File: src/rtl/spi_cmd_rx_pkg.sv
// ---------------------------------------------------------------------------
// spi_cmd_rx_pkg
// Shared definitions for the SPI command receiver slice:
//   - receive FSM state encoding
//   - status byte layout shifted out on MISO at chip-select fall
//   - default FIFO depth and synchroniser length
//   - helper that builds the status byte from the overflow flag and the
//     number of free FIFO entries
// ---------------------------------------------------------------------------
package spi_cmd_rx_pkg;

   typedef enum logic {
      SPI_RX_STATE_IDLE  = 1'b0,
      SPI_RX_STATE_SHIFT = 1'b1
   } spiRxState_t;

   localparam int DEFAULT_FIFO_DEPTH  = 16;
   localparam int DEFAULT_SYNC_STAGES = 2;

   // Status byte: bit 7 is the sticky overflow flag, bits 6..0 carry the
   // free-entry count saturated to what seven bits can hold.
   localparam int STATUS_OVF_BIT  = 7;
   localparam int STATUS_FREE_W   = 7;
   localparam int STATUS_FREE_MAX = (1 << STATUS_FREE_W) - 1;

   // Builds the status byte; deep FIFOs report "127 or more" free entries.
   function automatic logic [7:0] statusByte(input logic ovf, input int unsigned freeCnt);
      logic [7:0]               status;
      logic [STATUS_FREE_W-1:0] sat;
      if (freeCnt > STATUS_FREE_MAX) begin
         sat = STATUS_FREE_W'(STATUS_FREE_MAX);
      end else begin
         sat = freeCnt[STATUS_FREE_W-1:0];
      end
      status                 = {1'b0, sat};
      status[STATUS_OVF_BIT] = ovf;
      return status;
   endfunction

endpackage

File: src/rtl/spi_cmd_rx_byte_fifo.sv
// ---------------------------------------------------------------------------
// byte_fifo
// Show-ahead synchronous FIFO. The head entry is always visible on o_data
// (zero when empty). Pointers carry an extra wrap bit so full and empty
// fall out of a pointer compare. A push while full is accepted only when a
// pop happens in the same cycle.
// Ports:
//   clk, reset   clock, synchronous active-high reset
//   i_push       write i_data this cycle
//   i_data       data to write
//   i_pop        advance the read pointer (ignored when empty)
//   o_data       head of queue
//   o_full       all entries occupied
//   o_empty      no entries occupied
//   o_level      registered entry count
// ---------------------------------------------------------------------------
module byte_fifo
   import spi_cmd_rx_pkg::*;
#(
   parameter int DEPTH = DEFAULT_FIFO_DEPTH,
   parameter int WIDTH = 8,
   localparam int AW   = $clog2(DEPTH),
   localparam int LW   = AW + 1
) (
   input  logic             clk,
   input  logic             reset,
   input  logic             i_push,
   input  logic [WIDTH-1:0] i_data,
   input  logic             i_pop,
   output logic [WIDTH-1:0] o_data,
   output logic             o_full,
   output logic             o_empty,
   output logic [LW-1:0]    o_level
);

   logic [WIDTH-1:0] r_mem [DEPTH];
   logic [AW:0]      r_rdPtr;
   logic [AW:0]      r_wrPtr;
   logic [LW-1:0]    r_level;
   logic             w_popEn;
   logic             w_pushEn;

   // Same index with differing wrap bits means the writer has lapped the
   // reader once: full. Identical pointers mean empty.
   assign o_empty  = (r_rdPtr == r_wrPtr);
   assign o_full   = (r_rdPtr[AW] != r_wrPtr[AW]) && (r_rdPtr[AW-1:0] == r_wrPtr[AW-1:0]);
   assign w_popEn  = i_pop & ~o_empty;
   assign w_pushEn = i_push & (~o_full | w_popEn);
   assign o_data   = o_empty ? '0 : r_mem[r_rdPtr[AW-1:0]];
   assign o_level  = r_level;

   // Storage is write-only from the clocked side; when full with a
   // simultaneous pop the write lands in the slot being vacated.
   always_ff @(posedge clk) begin
      if (w_pushEn) begin
         r_mem[r_wrPtr[AW-1:0]] <= i_data;
      end
   end

   // Pointers and the level counter move together; the level is kept as
   // its own register so it is a clean flop output for the status byte.
   always_ff @(posedge clk) begin
      if (reset) begin
         r_rdPtr <= '0;
         r_wrPtr <= '0;
         r_level <= '0;
      end else begin
         if (w_pushEn) begin
            r_wrPtr <= r_wrPtr + 1'b1;
         end
         if (w_popEn) begin
            r_rdPtr <= r_rdPtr + 1'b1;
         end
         case ({w_pushEn, w_popEn})
            2'b10:   r_level <= r_level + 1'b1;
            2'b01:   r_level <= r_level - 1'b1;
            default: r_level <= r_level;
         endcase
      end
   end

endmodule

File: src/rtl/spi_cmd_rx.sv
// ---------------------------------------------------------------------------
// spi_cmd_rx
// SPI mode-0 slave byte receiver feeding a show-ahead byte FIFO. SCK, MOSI
// and CS_N are synchronised into clk and edge-detected; bytes are assembled
// MSB first and queued. At each CS fall a status byte {overflow, free
// entries} is loaded and shifted out on MISO so the host can pace writes.
// Ports:
//   clk, reset       system clock, synchronous active-high reset
//   spi_sck          SPI clock (asynchronous)
//   spi_mosi         SPI data in (asynchronous)
//   spi_cs_n         chip select, active low (asynchronous)
//   spi_miso         status bit out
//   out_byte         FIFO head, valid while out_ready
//   out_ready        FIFO non-empty
//   next             single-cycle pop request
//   clear_overflow   single-cycle clear of the sticky overflow flag
//   overflow         a completed byte was dropped because the FIFO was full
//   fifo_level       current FIFO entry count
// ---------------------------------------------------------------------------
module spi_cmd_rx
   import spi_cmd_rx_pkg::*;
#(
   parameter int FIFO_DEPTH  = DEFAULT_FIFO_DEPTH,
   parameter int SYNC_STAGES = DEFAULT_SYNC_STAGES
) (
   input  logic                          clk,
   input  logic                          reset,
   input  logic                          spi_sck,
   input  logic                          spi_mosi,
   input  logic                          spi_cs_n,
   output logic                          spi_miso,
   output logic [7:0]                    out_byte,
   output logic                          out_ready,
   input  logic                          next,
   input  logic                          clear_overflow,
   output logic                          overflow,
   output logic [$clog2(FIFO_DEPTH):0]   fifo_level
);

   localparam int LW = $clog2(FIFO_DEPTH) + 1;

   logic [SYNC_STAGES-1:0] r_sckSync;
   logic [SYNC_STAGES-1:0] r_mosiSync;
   logic [SYNC_STAGES-1:0] r_csnSync;
   logic                   r_sckDly;
   logic                   r_csnDly;
   spiRxState_t            r_state;
   spiRxState_t            w_stateNext;
   logic [2:0]             r_bitCtr;
   logic [6:0]             r_rxShift;
   logic [7:0]             r_txShift;
   logic                   r_overflow;

   logic                   w_sck;
   logic                   w_mosi;
   logic                   w_csn;
   logic                   w_sckRise;
   logic                   w_sckFall;
   logic                   w_csFall;
   logic                   w_csRise;
   logic                   w_load;
   logic                   w_abort;
   logic                   w_rxEn;
   logic                   w_txEn;
   logic                   w_push;
   logic [7:0]             w_pushByte;
   logic [7:0]             w_status;
   logic                   w_full;
   logic                   w_empty;
   logic                   w_drop;
   logic [LW-1:0]          w_level;

   // Synchroniser chains. Reset presets them to the idle bus (SCK low,
   // CS_N high) so that leaving reset never looks like an SCK edge.
   always_ff @(posedge clk) begin
      if (reset) begin
         r_sckSync  <= '0;
         r_mosiSync <= '0;
         r_csnSync  <= '1;
         r_sckDly   <= 1'b0;
         r_csnDly   <= 1'b1;
      end else begin
         r_sckSync  <= {r_sckSync[SYNC_STAGES-2:0], spi_sck};
         r_mosiSync <= {r_mosiSync[SYNC_STAGES-2:0], spi_mosi};
         r_csnSync  <= {r_csnSync[SYNC_STAGES-2:0], spi_cs_n};
         r_sckDly   <= w_sck;
         r_csnDly   <= w_csn;
      end
   end

   assign w_sck      = r_sckSync[SYNC_STAGES-1];
   assign w_mosi     = r_mosiSync[SYNC_STAGES-1];
   assign w_csn      = r_csnSync[SYNC_STAGES-1];
   assign w_sckRise  = w_sck & ~r_sckDly;
   assign w_sckFall  = ~w_sck & r_sckDly;
   assign w_csFall   = ~w_csn & r_csnDly;
   assign w_csRise   = w_csn & ~r_csnDly;
   assign w_pushByte = {r_rxShift, w_mosi};
   assign w_status   = statusByte(r_overflow, 32'(FIFO_DEPTH) - 32'(w_level));

   // Receive FSM state register.
   always_ff @(posedge clk) begin
      if (reset) begin
         r_state <= SPI_RX_STATE_IDLE;
      end else begin
         r_state <= w_stateNext;
      end
   end

   // Next state and datapath strobes. A CS rise ends the frame and masks
   // any SCK edge seen in the same cycle; the eighth rising edge pushes the
   // byte formed from the seven stored bits plus the bit arriving now.
   always_comb begin
      w_stateNext = r_state;
      w_load      = 1'b0;
      w_abort     = 1'b0;
      w_rxEn      = 1'b0;
      w_txEn      = 1'b0;
      w_push      = 1'b0;
      unique case (r_state)
         SPI_RX_STATE_IDLE: begin
            if (w_csFall) begin
               w_stateNext = SPI_RX_STATE_SHIFT;
               w_load      = 1'b1;
            end
         end
         SPI_RX_STATE_SHIFT: begin
            if (w_csRise) begin
               w_stateNext = SPI_RX_STATE_IDLE;
               w_abort     = 1'b1;
            end else begin
               w_rxEn = w_sckRise;
               w_txEn = w_sckFall;
               w_push = w_sckRise && (r_bitCtr == 3'd7);
            end
         end
         default: w_stateNext = SPI_RX_STATE_IDLE;
      endcase
   end

   // Shift registers and bit counter. The 3-bit counter wraps to zero on
   // the byte-completing edge; an aborted frame just clears it, dropping
   // the partial byte. MISO is the transmit MSB, so zeros follow once the
   // status byte is fully shifted.
   always_ff @(posedge clk) begin
      if (reset) begin
         r_bitCtr  <= '0;
         r_rxShift <= '0;
         r_txShift <= '0;
      end else begin
         if (w_load) begin
            r_bitCtr  <= '0;
            r_txShift <= w_status;
         end
         if (w_abort) begin
            r_bitCtr <= '0;
         end
         if (w_rxEn) begin
            r_rxShift <= {r_rxShift[5:0], w_mosi};
            r_bitCtr  <= r_bitCtr + 1'b1;
         end
         if (w_txEn) begin
            r_txShift <= {r_txShift[6:0], 1'b0};
         end
      end
   end

   assign spi_miso = r_txShift[7];

   // A completed byte is lost only when the FIFO is full and no pop frees
   // a slot in the same cycle.
   assign w_drop = w_push & w_full & ~(next & ~w_empty);

   // Sticky overflow; a new drop beats a simultaneous clear.
   always_ff @(posedge clk) begin
      if (reset) begin
         r_overflow <= 1'b0;
      end else if (w_drop) begin
         r_overflow <= 1'b1;
      end else if (clear_overflow) begin
         r_overflow <= 1'b0;
      end
   end

   assign overflow = r_overflow;

   byte_fifo #(
      .DEPTH (FIFO_DEPTH),
      .WIDTH (8)
   ) u_fifo (
      .clk     (clk),
      .reset   (reset),
      .i_push  (w_push),
      .i_data  (w_pushByte),
      .i_pop   (next),
      .o_data  (out_byte),
      .o_full  (w_full),
      .o_empty (w_empty),
      .o_level (w_level)
   );

   assign out_ready  = ~w_empty;
   assign fifo_level = w_level;

endmodule

File: config.mk
export PLATFORM = ihp-sg13g2
export DESIGN_NAME = spi_cmd_rx
export DESIGN_NICKNAME = d
export VERILOG_FILES = /design/src/rtl/spi_cmd_rx_pkg.sv /design/src/rtl/spi_cmd_rx_byte_fifo.sv /design/src/rtl/spi_cmd_rx.sv
export SDC_FILE = /design/constraint.sdc
export NUM_CORES = 1
export LEC_CHECK = 0
export BUFFER_PORTS_ARGS = -buffer_cell sg13g2_buf_2
export CORE_ASPECT_RATIO = 0.5
export CORE_MARGIN = 18
export CORE_UTILIZATION = 39
export CTS_CLUSTER_SIZE = 7
export DETAILED_ROUTE_END_ITERATION = 8
export PLACE_DENSITY = 0.63
export SYNTH_ARGS = -nofsm -noshare
export SYNTH_HDL_FRONTEND = slang
export SYNTH_SLANG_ARGS = --single-unit
export TNS_END_PERCENT = 30
File: constraint.sdc
create_clock -name clk -period 1.5 [get_ports clk]
set_input_delay 0 -clock clk [delete_from_list [all_inputs] [get_ports clk]]
set_output_delay 0 -clock clk [all_outputs]
set_load 0.005 [all_outputs]
==> results of run 1 <==
[timing repair]
action	4_1_cts	5_1_grt
setup endpoints to repair	29	111
endpoints found under the hold margin	23	0
setup buffers	1	12
hold buffers	9	0
pin swaps	0	9
resized for setup	16	17
[per-stage QoR]
step / power [mW] / setup TNS [ns] / worst slack [ns] / area, um2
final: 11.2 / 0 / 0.0154 / 18700
after global routing: 11.4 / -0.950 / -0.0715 / 18700
after CTS: 11.2 / 0 / 0.00610 / 18500
after detailed placement: 6.47 / -1.41 / -0.180 / 16700
after global placement: 6.47 / -1.26 / -0.161 / 16700
after floorplan: 6.45 / 0 / 0.173 / 16300
[layout make-up]
cell class / count / area [um2]
fill: 2050 / 19000
sequential: 175 / 8590
multi-input combinational: 359 / 5820
clock buffer: 49 / 1500
timing repair buffer: 121 / 1370
tie: 175 / 1270
clock inverter: 15 / 81.6
inverter: 11 / 59.9
[report_power, final]
group	internal [mW]	switching, mW	total [mW]
clock	3.19	1.54	4.73
combinational	0.0294	0.0795	0.109
sequential	6.32	0.00531	6.33
[how the worst max path moves through the flow]
stage | from | to | slack (ns) | depth (start not counted)
after floorplan | r_bitCtr[0]$_SDFFE_PP0P_ | u_fifo.r_mem[0][1]$_DFFE_PP_ | 0.17 | 7
after global placement | r_bitCtr[1]$_SDFFE_PP0P_ | u_fifo.r_mem[15][5]$_DFFE_PP_ | -0.16 | 6
after detailed placement | r_bitCtr[1]$_SDFFE_PP0P_ | u_fifo.r_mem[15][5]$_DFFE_PP_ | -0.18 | 6
after CTS | r_bitCtr[1]$_SDFFE_PP0P_ | u_fifo.r_mem[5][0]$_DFFE_PP_ | 0.006 | 7
after global routing | r_sckSync[1]$_SDFF_PP0_ | u_fifo.r_mem[5][5]$_DFFE_PP_ | -0.07 | 8
final | r_bitCtr[2]$_SDFFE_PP0P_ | u_fifo.r_mem[12][1]$_DFFE_PP_ | 0.02 | 9
[cells by family after synthesis]
kind of cell | count (synthesis) | share of synthesized area, %
AO/OA/AOI/OAI | 41 | 2.71
XOR/XNOR | 16 | 1.55
buffers and inverters | 70 | 4.16
flip-flops | 175 | 57.2
multiplexers | 171 | 26.0
other | 1 | 0.0484
AND/OR/NAND/NOR | 131 | 8.32
[synthesized netlist by cell type]
master	number
nor4_2	5
buf_8	6
and2_1	11
a21oi_2	1
or4_1	1
tiehi	1
nor2b_1	10
nand2_2	1
a21o_1	5
buf_4	2
nor2_2	1
xnor2_1	8
mux2_1	131
buf_1	38
buf_2	13
o21ai_1	5
xor2_1	8
mux4_1	40
nand2b_1	4
dfrbpq_1	175
nand2_1	27
a22oi_1	6
or3_1	3
nand4_1	5
nor3_2	2
inv_1	11
and3_1	5
nor2_1	24
or2_1	3
nor3_1	7
nand3b_1	2
nor4_1	1
and4_1	3
a21oi_1	24
nand3_1	16
[sequential cells by signal, summed over array words and instances, names as in the netlist, named ones only]
register and count:
r_mosiSync 2, r_sckSync 2, u_fifo.r_rdPtr 5, u_fifo.r_mem 128, u_fifo.r_wrPtr 5, r_sckDly 1, r_rxShift 7, r_csnDly 1
r_csnSync 2, u_fifo.o_level 5, r_txShift 8, r_bitCtr 3, overflow 1, r_state 1
[worst max-delay path: stages (launching register included)]
cell,delay (ns)
dfrbpq_2,0.19
and3_1,0.13
nand4_1,0.14
buf_1,0.11
a21oi_2,0.08
nand2_2,0.15
buf_1,0.12
nor3_2,0.13
buf_8,0.14
mux2_1,0.17
[routing by layer]
metal	global-route usage, %	routed length, um
Metal2	13.5	12600
Metal3	10.6	11700
Metal4	0	235
Metal5	0	0
[placed cells by master (no fill, tap or decap), drive strengths merged, types with 4 or more instances in the layout]
cell type,Yosys,final
nor4,6,6
xnor2,8,8
dlygate4sd3,0,9
tiehi,1,175
inv,11,26
nand2,28,28
nor2,25,25
a21o,5,5
mux4,40,40
a21oi,25,25
nand2b,4,4
nand4,5,5
and3,5,5
nand3,16,16
buf,59,161
o21ai,5,5
nor3,9,9
dfrbpq,175,175
mux2,131,131
nor2b,10,10
and2,11,11
xor2,8,8
a22oi,6,6
==> results.cfg, run 1 <==
[synth]
synth.yosys.seq_area_share_pct = 57.2
post_synth_instance_area_mm2 = 0.0150
syn_inst = 605
yosys_warnings = 1
largest_cells_by_area_after_synthesis = dfrbpq_1 57%, mux2_1 16%, mux4_1 10%
synth_top_area_share_pct = 57.2
synth_cell_type_count = 35
avgSynthCellArea_um2 = 24.8
synth.largest_area_cell = dfrbpq_1
postSynthRegisterBits = 175

[cells_and_area]
antenna_diode_instance_count = 0
area_growth_syn_to_layout_pct = 24.7
fin_util_pct = 49.6
drive_gt1_share_pct = 14.4
stdcell_count = 905
design.final.nets = 899

[global_routing]
number_of_global_route_vias_before_repair = 5503
grt_first_pass_wirelength_um = 37900
gr-usage-all-layers_pct = 5.97
globalRoute.totalOverflow = 0
grt_max_degree = 17
antenna_found_initial = 0

[outcome]
violations = fanout limit
outcome = complete, but fails checks

[routing]
via_count = 5010
detail_routed_net_length_per_standard_cell_um = 27.1
dr.first_iter.drc_count = 151
totalWireLength_um = 24600
drt_first_pass_iters = 4
route.detailed.drc = 0
final_antenna_net_count = 0
routed_via_density = 5.54

[flow_run]
cap_violations = 0

[timing]
final_min_period_over_clock_period_pct = 99.0
tightest_slew_ns = 0.355
finalMaxSlewViolations = 0
final_setup_skew_ns = 0.00918
fmax_mhz = 674
timing.max_slew.rel_slack_pct = 85.8
setup_repair_after_global_routing_missed_its_margin = yes
min_period_ns = 1.48
drv_fanout = 1
finalSetupViolations = 0
timing.hold.ws_ns = 0.158
report.final.hold_viol_count = 0

[placement]
gp_congestion = 0.468
hpwl_um = 17600
numPlacedInstances = 819
numPortBuffers = 22

[floorplan]
die_w_um = 313
effective_utilization_at_floorplan_pct = 39.8
die_h_um = 175
dieArea_mm2 = 0.0547
tap_cells = 0
io_pins = 23
coreArea_mm2 = 0.0377
rows = 36

[worst_setup_path]
crit_path_max_fanout = 8
worstSetupPathType = register to register
crit-reg2reg-launch = r_bitCtr[2]$_SDFFE_PP0P_
timing.reg2reg.setup_slack_ns = 0.02
worstRegToRegCells = 9
r2r-end = u_fifo.r_mem[12][1]$_DFFE_PP_
timing.critical_path.arrival_ns = 1.74
worstPathRequired_ns = 1.75
start_kind = register
critPathCaptureType = register

[hold_path]
hold_start = spi_cs_n
worst_hold_path_type = input pin to register
timing.hold.worst_path_depth = 3
worst_hold_path.endpoint = r_csnSync[0]$_SDFF_PP1_

[clock_network]
cts_tree = done
cts.htree.levels = 5
root_buffer = buf_8
cts_num_sinks = 175
clkTransAtPathRegs_ns = 0.03
cts-buffers-inserted = 49
worstSkewPairLatency_ns = 0.37
ctsLongestPathBuffers = 3

[power]
total_leakage_power_nw = 1310
ir_worst_vdd_v = 0.00557
pwr_per_cell_area_mw_per_mm2 = 597
Note: power is estimated with default switching activity, not from simulation.
==> inputs of run 2 (changes only) <==
--- a/config.mk
+++ b/config.mk
@@ -11,7 +11,7 @@
 export CORE_UTILIZATION = 39
 export CTS_CLUSTER_SIZE = 7
 export DETAILED_ROUTE_END_ITERATION = 8
-export PLACE_DENSITY = 0.63
+export PLACE_DENSITY = 0.53
 export SYNTH_ARGS = -nofsm -noshare
 export SYNTH_HDL_FRONTEND = slang
 export SYNTH_SLANG_ARGS = --single-unit
==> run 2 against run 1 <==
Net effect: the flow still finishes with violations (fanout limit); fmax up 5.9%; via count up 0.68%; register-to-register slack better by 0.10 ns; cell area up 0.73%; global-route usage up 0.42 points; worst hold slack better by 0.0023 ns; clock power about the same; setup slack better by 0.082 ns; cell count up 0.44%; non-clock buffer count up 4; highest routed layer unchanged; sequential share of layout area down 0.34 points; utilization up 0.36 points.
==> results.cfg, run 2 (same netlist as run 1, synthesis figures left out) <==
[cells_and_area]
layout_commonest_cell = tiehi
antenna_diode_instance_count = 0
fillCellCount = 2054
max_ffs_per_register = 128
most_frequent_cells_in_the_layout = 175 x tiehi, 168 x dfrbpq_1, 131 x mux2_1
stdcell_count = 909
drive_gt1_share_pct = 14.5
area_growth_syn_to_layout_pct = 25.6
design.final.nets = 903

[timing]
setup_repair_after_global_routing_missed_its_margin = yes
timing.hold.ws_ns = 0.160
timing.max_slew.rel_slack_pct = 84.4
finalSetupViolations = 0
drv_fanout = 1
finalMaxSlewViolations = 0
worst_slack_ns = 0.0977
tightest_slew_ns = 0.391
final_min_period_over_clock_period_pct = 93.5
fmax_mhz = 713
setup_total_negative_slack_ns = 0
min_period_ns = 1.40
final_setup_skew_ns = 0.00642
report.final.hold_viol_count = 0

[routing]
route.detailed.drc = 0
dr.first_iter.drc_count = 143
detail_routed_net_length_per_standard_cell_um = 28.3
via_count = 5044
final_antenna_net_count = 0
totalWireLength_um = 25700
drt_first_pass_iters = 4
routed_via_density = 5.55

[worst_setup_path]
crit_path_max_fanout = 7
critPathCaptureType = output port
worstSetupPathType = register to output port
start_kind = register
worstPathRequired_ns = 1.50
timing.critical_path.arrival_ns = 1.40

[flow_run]
cap_violations = 0

[floorplan]
dieArea_mm2 = 0.0547
tap_cells = 0
effective_utilization_at_floorplan_pct = 39.8
rows = 36
die_h_um = 175
coreArea_mm2 = 0.0377
die_w_um = 313
io_pins = 23

[outcome]
violations = fanout limit
outcome = complete, but fails checks

[clock_network]
cts-buffers-inserted = 49
clkTransAtPathRegs_ns = 0.03
root_buffer = buf_8
cts_num_sinks = 175
worstSkewPairLatency_ns = 0.37
cts.htree.levels = 5
ctsLongestPathBuffers = 3
cts_tree = done

[power]
ir_worst_vdd_v = 0.0126
total_leakage_power_nw = 1300
design_power_total_mw = 11.2
pwr_per_cell_area_mw_per_mm2 = 592

[global_routing]
gr-max-usage-layer = Metal2
grt_max_degree = 17
use_metal2_pct = 14.1
grt_use_metal4_pct = 0
grt_first_pass_wirelength_um = 40100
metal3_usage_pct = 11.7
globalRoute.totalOverflow = 0
gr-usage-all-layers_pct = 6.39
number_of_global_route_vias_before_repair = 5700
antenna_found_initial = 0

[placement]
numPlacedInstances = 819
gp_congestion = 0.466
post-place-ws_ns = -0.256
numPortBuffers = 22
hpwl_um = 18200

[hold_path]
worst_hold_path_type = input pin to register
## run 2: final timing paths
path / end / startpoint / depth (start not counted) / slack (ns)
hold reg to reg: r_mosiSync[1]$_SDFF_PP0_ / r_mosiSync[0]$_SDFF_PP0_ / 1 / 0.26
setup / recovery: out_byte[1] / register / 7 / 0.1
hold / removal: r_csnSync[0]$_SDFF_PP1_ / spi_cs_n / 3 / 0.16
setup reg to reg: overflow$_SDFFE_PP0P_ / r_sckSync[1]$_SDFF_PP0_ / 7 / 0.12
## run 2: timing repair
item,in CTS,in global routing
endpoints found under the hold margin,22,0
setup buffers,2,15
hold buffers,9,0
pin swaps,3,11
endpoints found under the setup margin,22,141
resized for setup,5,25
## run 2: worst max-delay path: stages, from the launching register on
cell and delay (ns):
dfrbpq_2 0.20, buf_16 0.09, buf_1 0.07, buf_1 0.08
mux4_1 0.24, mux4_1 0.20, and2_1 0.09, buf_2 0.07
## run 2: final cells by class
type	count	area [um2]	area share, %
flip-flops and latches	175	8590	45.6
repair buffers	125	1510	8.00
multi-input cells	359	5820	30.9
clock inverters	15	81.6	0.434
inverters	11	59.9	0.318
tie cells	175	1270	6.75
clock buffers	49	1500	7.99
## run 2: routing by layer
| metal | vias to the layer above | wire [um] |
|---|---|---|
| Metal5 | - | 0 |
| Metal4 | 0 | 197 |
| Metal3 | 40 | 12800 |
| Metal2 | 2224 | 12800 |
| Metal1 | 2780 | - |
## run 2: metrics by stage
step | cell area, um2 | utilization (%)
4_1_cts | 18500 | 49.2
6_report | 18800 | 50.0
2_1_floorplan | 16300 | -
5_1_grt | 18800 | 50.0
3_3_place_gp | 16800 | 44.5
3_5_place_dp | 16800 | 44.5
## run 2: power breakdown
group	switching [mW]	internal [mW]	total [mW]
logic	0.0791	0.0296	0.109
registers	0.00464	6.32	6.33
clock network	1.52	3.19	4.72
total	1.61	9.55	11.2
==> inputs of run 3 (changes only) <==
--- a/config.mk
+++ b/config.mk
@@ -5,6 +5,7 @@
 export SDC_FILE = /design/constraint.sdc
 export NUM_CORES = 1
 export LEC_CHECK = 0
+export ABC_AREA = 1
 export BUFFER_PORTS_ARGS = -buffer_cell sg13g2_buf_2
 export CORE_ASPECT_RATIO = 0.5
 export CORE_MARGIN = 18
==> constraint.sdc (replaced) <==
create_clock -name clk -period 1.4 [get_ports clk]
set_input_delay 0 -clock clk [delete_from_list [all_inputs] [get_ports clk]]
set_output_delay 0 -clock clk [all_outputs]
set_load 0.005 [all_outputs]
==> run 3 against run 2 <==
Net effect: the run ends with fanout limit, setup timing unresolved; clock power up 7.8%; cell area is 4.7% higher; sequential share of layout area down 2.0 points; setup slack got worse by 0.19 ns; critical endpoint is now out_byte[7]; critical path depth stayed put; non-clock buffer count up 56; sequential cell count did not move; via count rose by 39%; die area is 0.21% higher; power up 7.7%; synthesized cell count is 50% higher; sequential power increased by 7.3%.
==> results.cfg, run 3 <==
[floorplan]
die_w_um = 314
die_h_um = 175
coreArea_mm2 = 0.0377
tap_cells = 0
dieArea_mm2 = 0.0548
rows = 36
effective_utilization_at_floorplan_pct = 39.9
io_pins = 23

[worst_setup_path]
worstSetupPathType = register to output port
critPathCaptureType = output port
timing.critical_path.arrival_ns = 1.49
worstPathRequired_ns = 1.40
start_kind = register
crit_path_max_fanout = 5

[global_routing]
gr-usage-all-layers_pct = 7.47
grt_first_pass_wirelength_um = 47800
antenna_found_initial = 0
globalRoute.totalOverflow = 0
grt_max_degree = 17
number_of_global_route_vias_before_repair = 7233

[synth]
post_synth_instance_area_mm2 = 0.0150
synth.largest_area_cell = dfrbpq_1
synth_top_area_share_pct = 57.1
largest_cells_by_area_after_synthesis = dfrbpq_1 57%, nand2_1 11%, o21ai_1 9.4%
ys.flop_type = dfrbpq_1
synthTopCellsByCount = 219 x nand2_1, 175 x dfrbpq_1, 155 x o21ai_1
syn_inst = 910
postSynthRegisterBits = 175
synth_cell_type_count = 26
synth.yosys.seq_area_share_pct = 57.1
avgSynthCellArea_um2 = 16.5
yosys_warnings = 1
synthMostInstantiatedCell = nand2_1

[clock_network]
root_buffer = buf_8
cts_num_sinks = 175
worstSkewPairLatency_ns = 0.38
clkTransAtPathRegs_ns = 0.03
cts-buffers-inserted = 49
cts_tree = done
cts.htree.levels = 5
ctsLongestPathBuffers = 3

[routing]
route.detailed.drc = 0
dr.first_iter.drc_count = 353
totalWireLength_um = 30400
detail_routed_net_length_per_standard_cell_um = 24.0
final_antenna_net_count = 0
drt_first_pass_iters = 4
via_count = 7030
routed_via_density = 5.54

[timing]
fmax_mhz = 671
drv_fanout = 1
worst_slack_ns = -0.0906
tightest_slew_ns = 0.300
min_period_ns = 1.49
finalSetupViolations = 8
final_setup_skew_ns = 0.00528
timing.max_slew.rel_slack_pct = 88.1
setup_repair_after_global_routing_missed_its_margin = yes
finalMaxSlewViolations = 0
report.final.hold_viol_count = 0
setup_total_negative_slack_ns = -0.525
final_min_period_over_clock_period_pct = 106

[placement]
numPlacedInstances = 1175
gp_congestion = 0.473
numPortBuffers = 22
hpwl_um = 23100
post-place-ws_ns = -0.00215

[power]
sw_frac_of_total_pct = 14.8
power_switching_mw = 1.78
pwr-share-seq_pct = 56.5
design_power_total_mw = 12.0
power_frac_clock_pct = 42.4
combPwrFrac_pct = 1.1
ir_worst_vdd_v = 0.0154
pwr_per_cell_area_mw_per_mm2 = 609
total_leakage_power_nw = 1230
internal-power_mw = 10.2

[cells_and_area]
drive_gt1_share_pct = 18.7
stdcell_count = 1268
antenna_diode_instance_count = 0
ff_latch_area_mm2 = 0.00859
area_growth_syn_to_layout_pct = 31.2
multi_input_comb_area_mm2 = 0.00572
most_frequent_cells_in_the_layout = 207 x nand2_1, 175 x tiehi, 165 x dfrbpq_1
design.final.nets = 1262
fin_util_pct = 52.3
fillCellCount = 2176
max_ffs_per_register = 128
layout_commonest_cell = nand2_1

[flow_run]
cap_violations = 0

[outcome]
outcome = complete, but fails checks
violations = fanout limit, setup timing

[hold_path]
worst_hold_path_type = input pin to register
run 3: changes by cell type in the layout (fill, tap and decap cells not counted), moves of 25 or more:
cell      change
mux2_1      -131
o21ai_1     +150
nand2_1     +181
a221oi_1     +33
a21oi_1      +65
buf_4        +25
mux4_1       -40
inv_1        +31
nand2_2      +31
run 3: per-layer routing:
metal   part of all wire (%)  wire length, um  GRT usage (%)  vias up
Metal3                    46            14100           12.7      105
Metal5                 0.023                7              0        -
Metal4                   1.8              556         0.0548        2
Metal2                    52            15700           17.6     3163
Metal1                     -                -              -     3760
run 3: layout make-up:
| cell class | count | share of cell area (%) |
|---|---|---|
| flip-flops and latches | 175 | 43.6 |
| inverters | 52 | 1.58 |
| clock buffers | 49 | 7.63 |
| tie cells | 175 | 6.44 |
| clock inverters | 15 | 0.414 |
| repair buffers | 181 | 11.4 |
| multi-input cells | 621 | 29.0 |
run 3: worst max-delay path, stage by stage (launching register included):
cell,delay (ns)
dfrbpq_2,0.23
buf_8,0.11
buf_1,0.11
a21oi_1,0.08
a221oi_1,0.27
nor3_2,0.09
nor3_2,0.11
buf_2,0.10
run 3: logic make-up (layout without fill, tap and decap cells):
group,after synthesis,after routing,synth area share (%)
AO/OA/AOI/OAI,288,288,18.7
XOR/XNOR,8,8,0.773
buffers and inverters,113,297,6.15
flip-flops,175,175,57.1
other,1,175,0.0483
AND/OR/NAND/NOR,325,325,17.3
run 3: worst paths after layout:
| check | depth (start not counted) | to | startpoint | slack [ns] |
|---|---|---|---|---|
| min | 3 | r_csnSync[0]$_SDFF_PP1_ | spi_cs_n | 0.15 |
| min reg2reg | 1 | r_mosiSync[1]$_SDFF_PP0_ | r_mosiSync[0]$_SDFF_PP0_ | 0.26 |
| max | 7 | out_byte[7] | register | -0.09 |
| max reg2reg | 15 | u_fifo.o_level[4]$_SDFFE_PP0P_ | r_csnDly$_SDFF_PP1_ | 0.02 |
run 3: repair_timing:
item,CTS,global route
gates cloned,0,0
hold buffers,7,0
endpoints found under the setup margin,10,112
pin swaps,18,24
hold endpoints to repair,15,0
gates resized for setup,55,72
setup buffers,0,23
run 3: power groups by stage:
stage	registers (mW)	logic (mW)	clock network (mW)
3_5_place_dp	6.84	0.116	0
4_1_cts	6.78	0.127	5.18
5_1_grt	6.78	0.156	5.41
3_3_place_gp	6.84	0.115	0
6_report	6.79	0.133	5.09
2_1_floorplan	6.84	0.0855	0
run 3: through the flow:
step	cell area (um2)	hold WS, ns
floorplan	16300	0.0901
detailed placement	17200	0.156
global placement	17200	0.154
finish	19700	0.150
CTS	19200	0.122
global route	19700	0.111
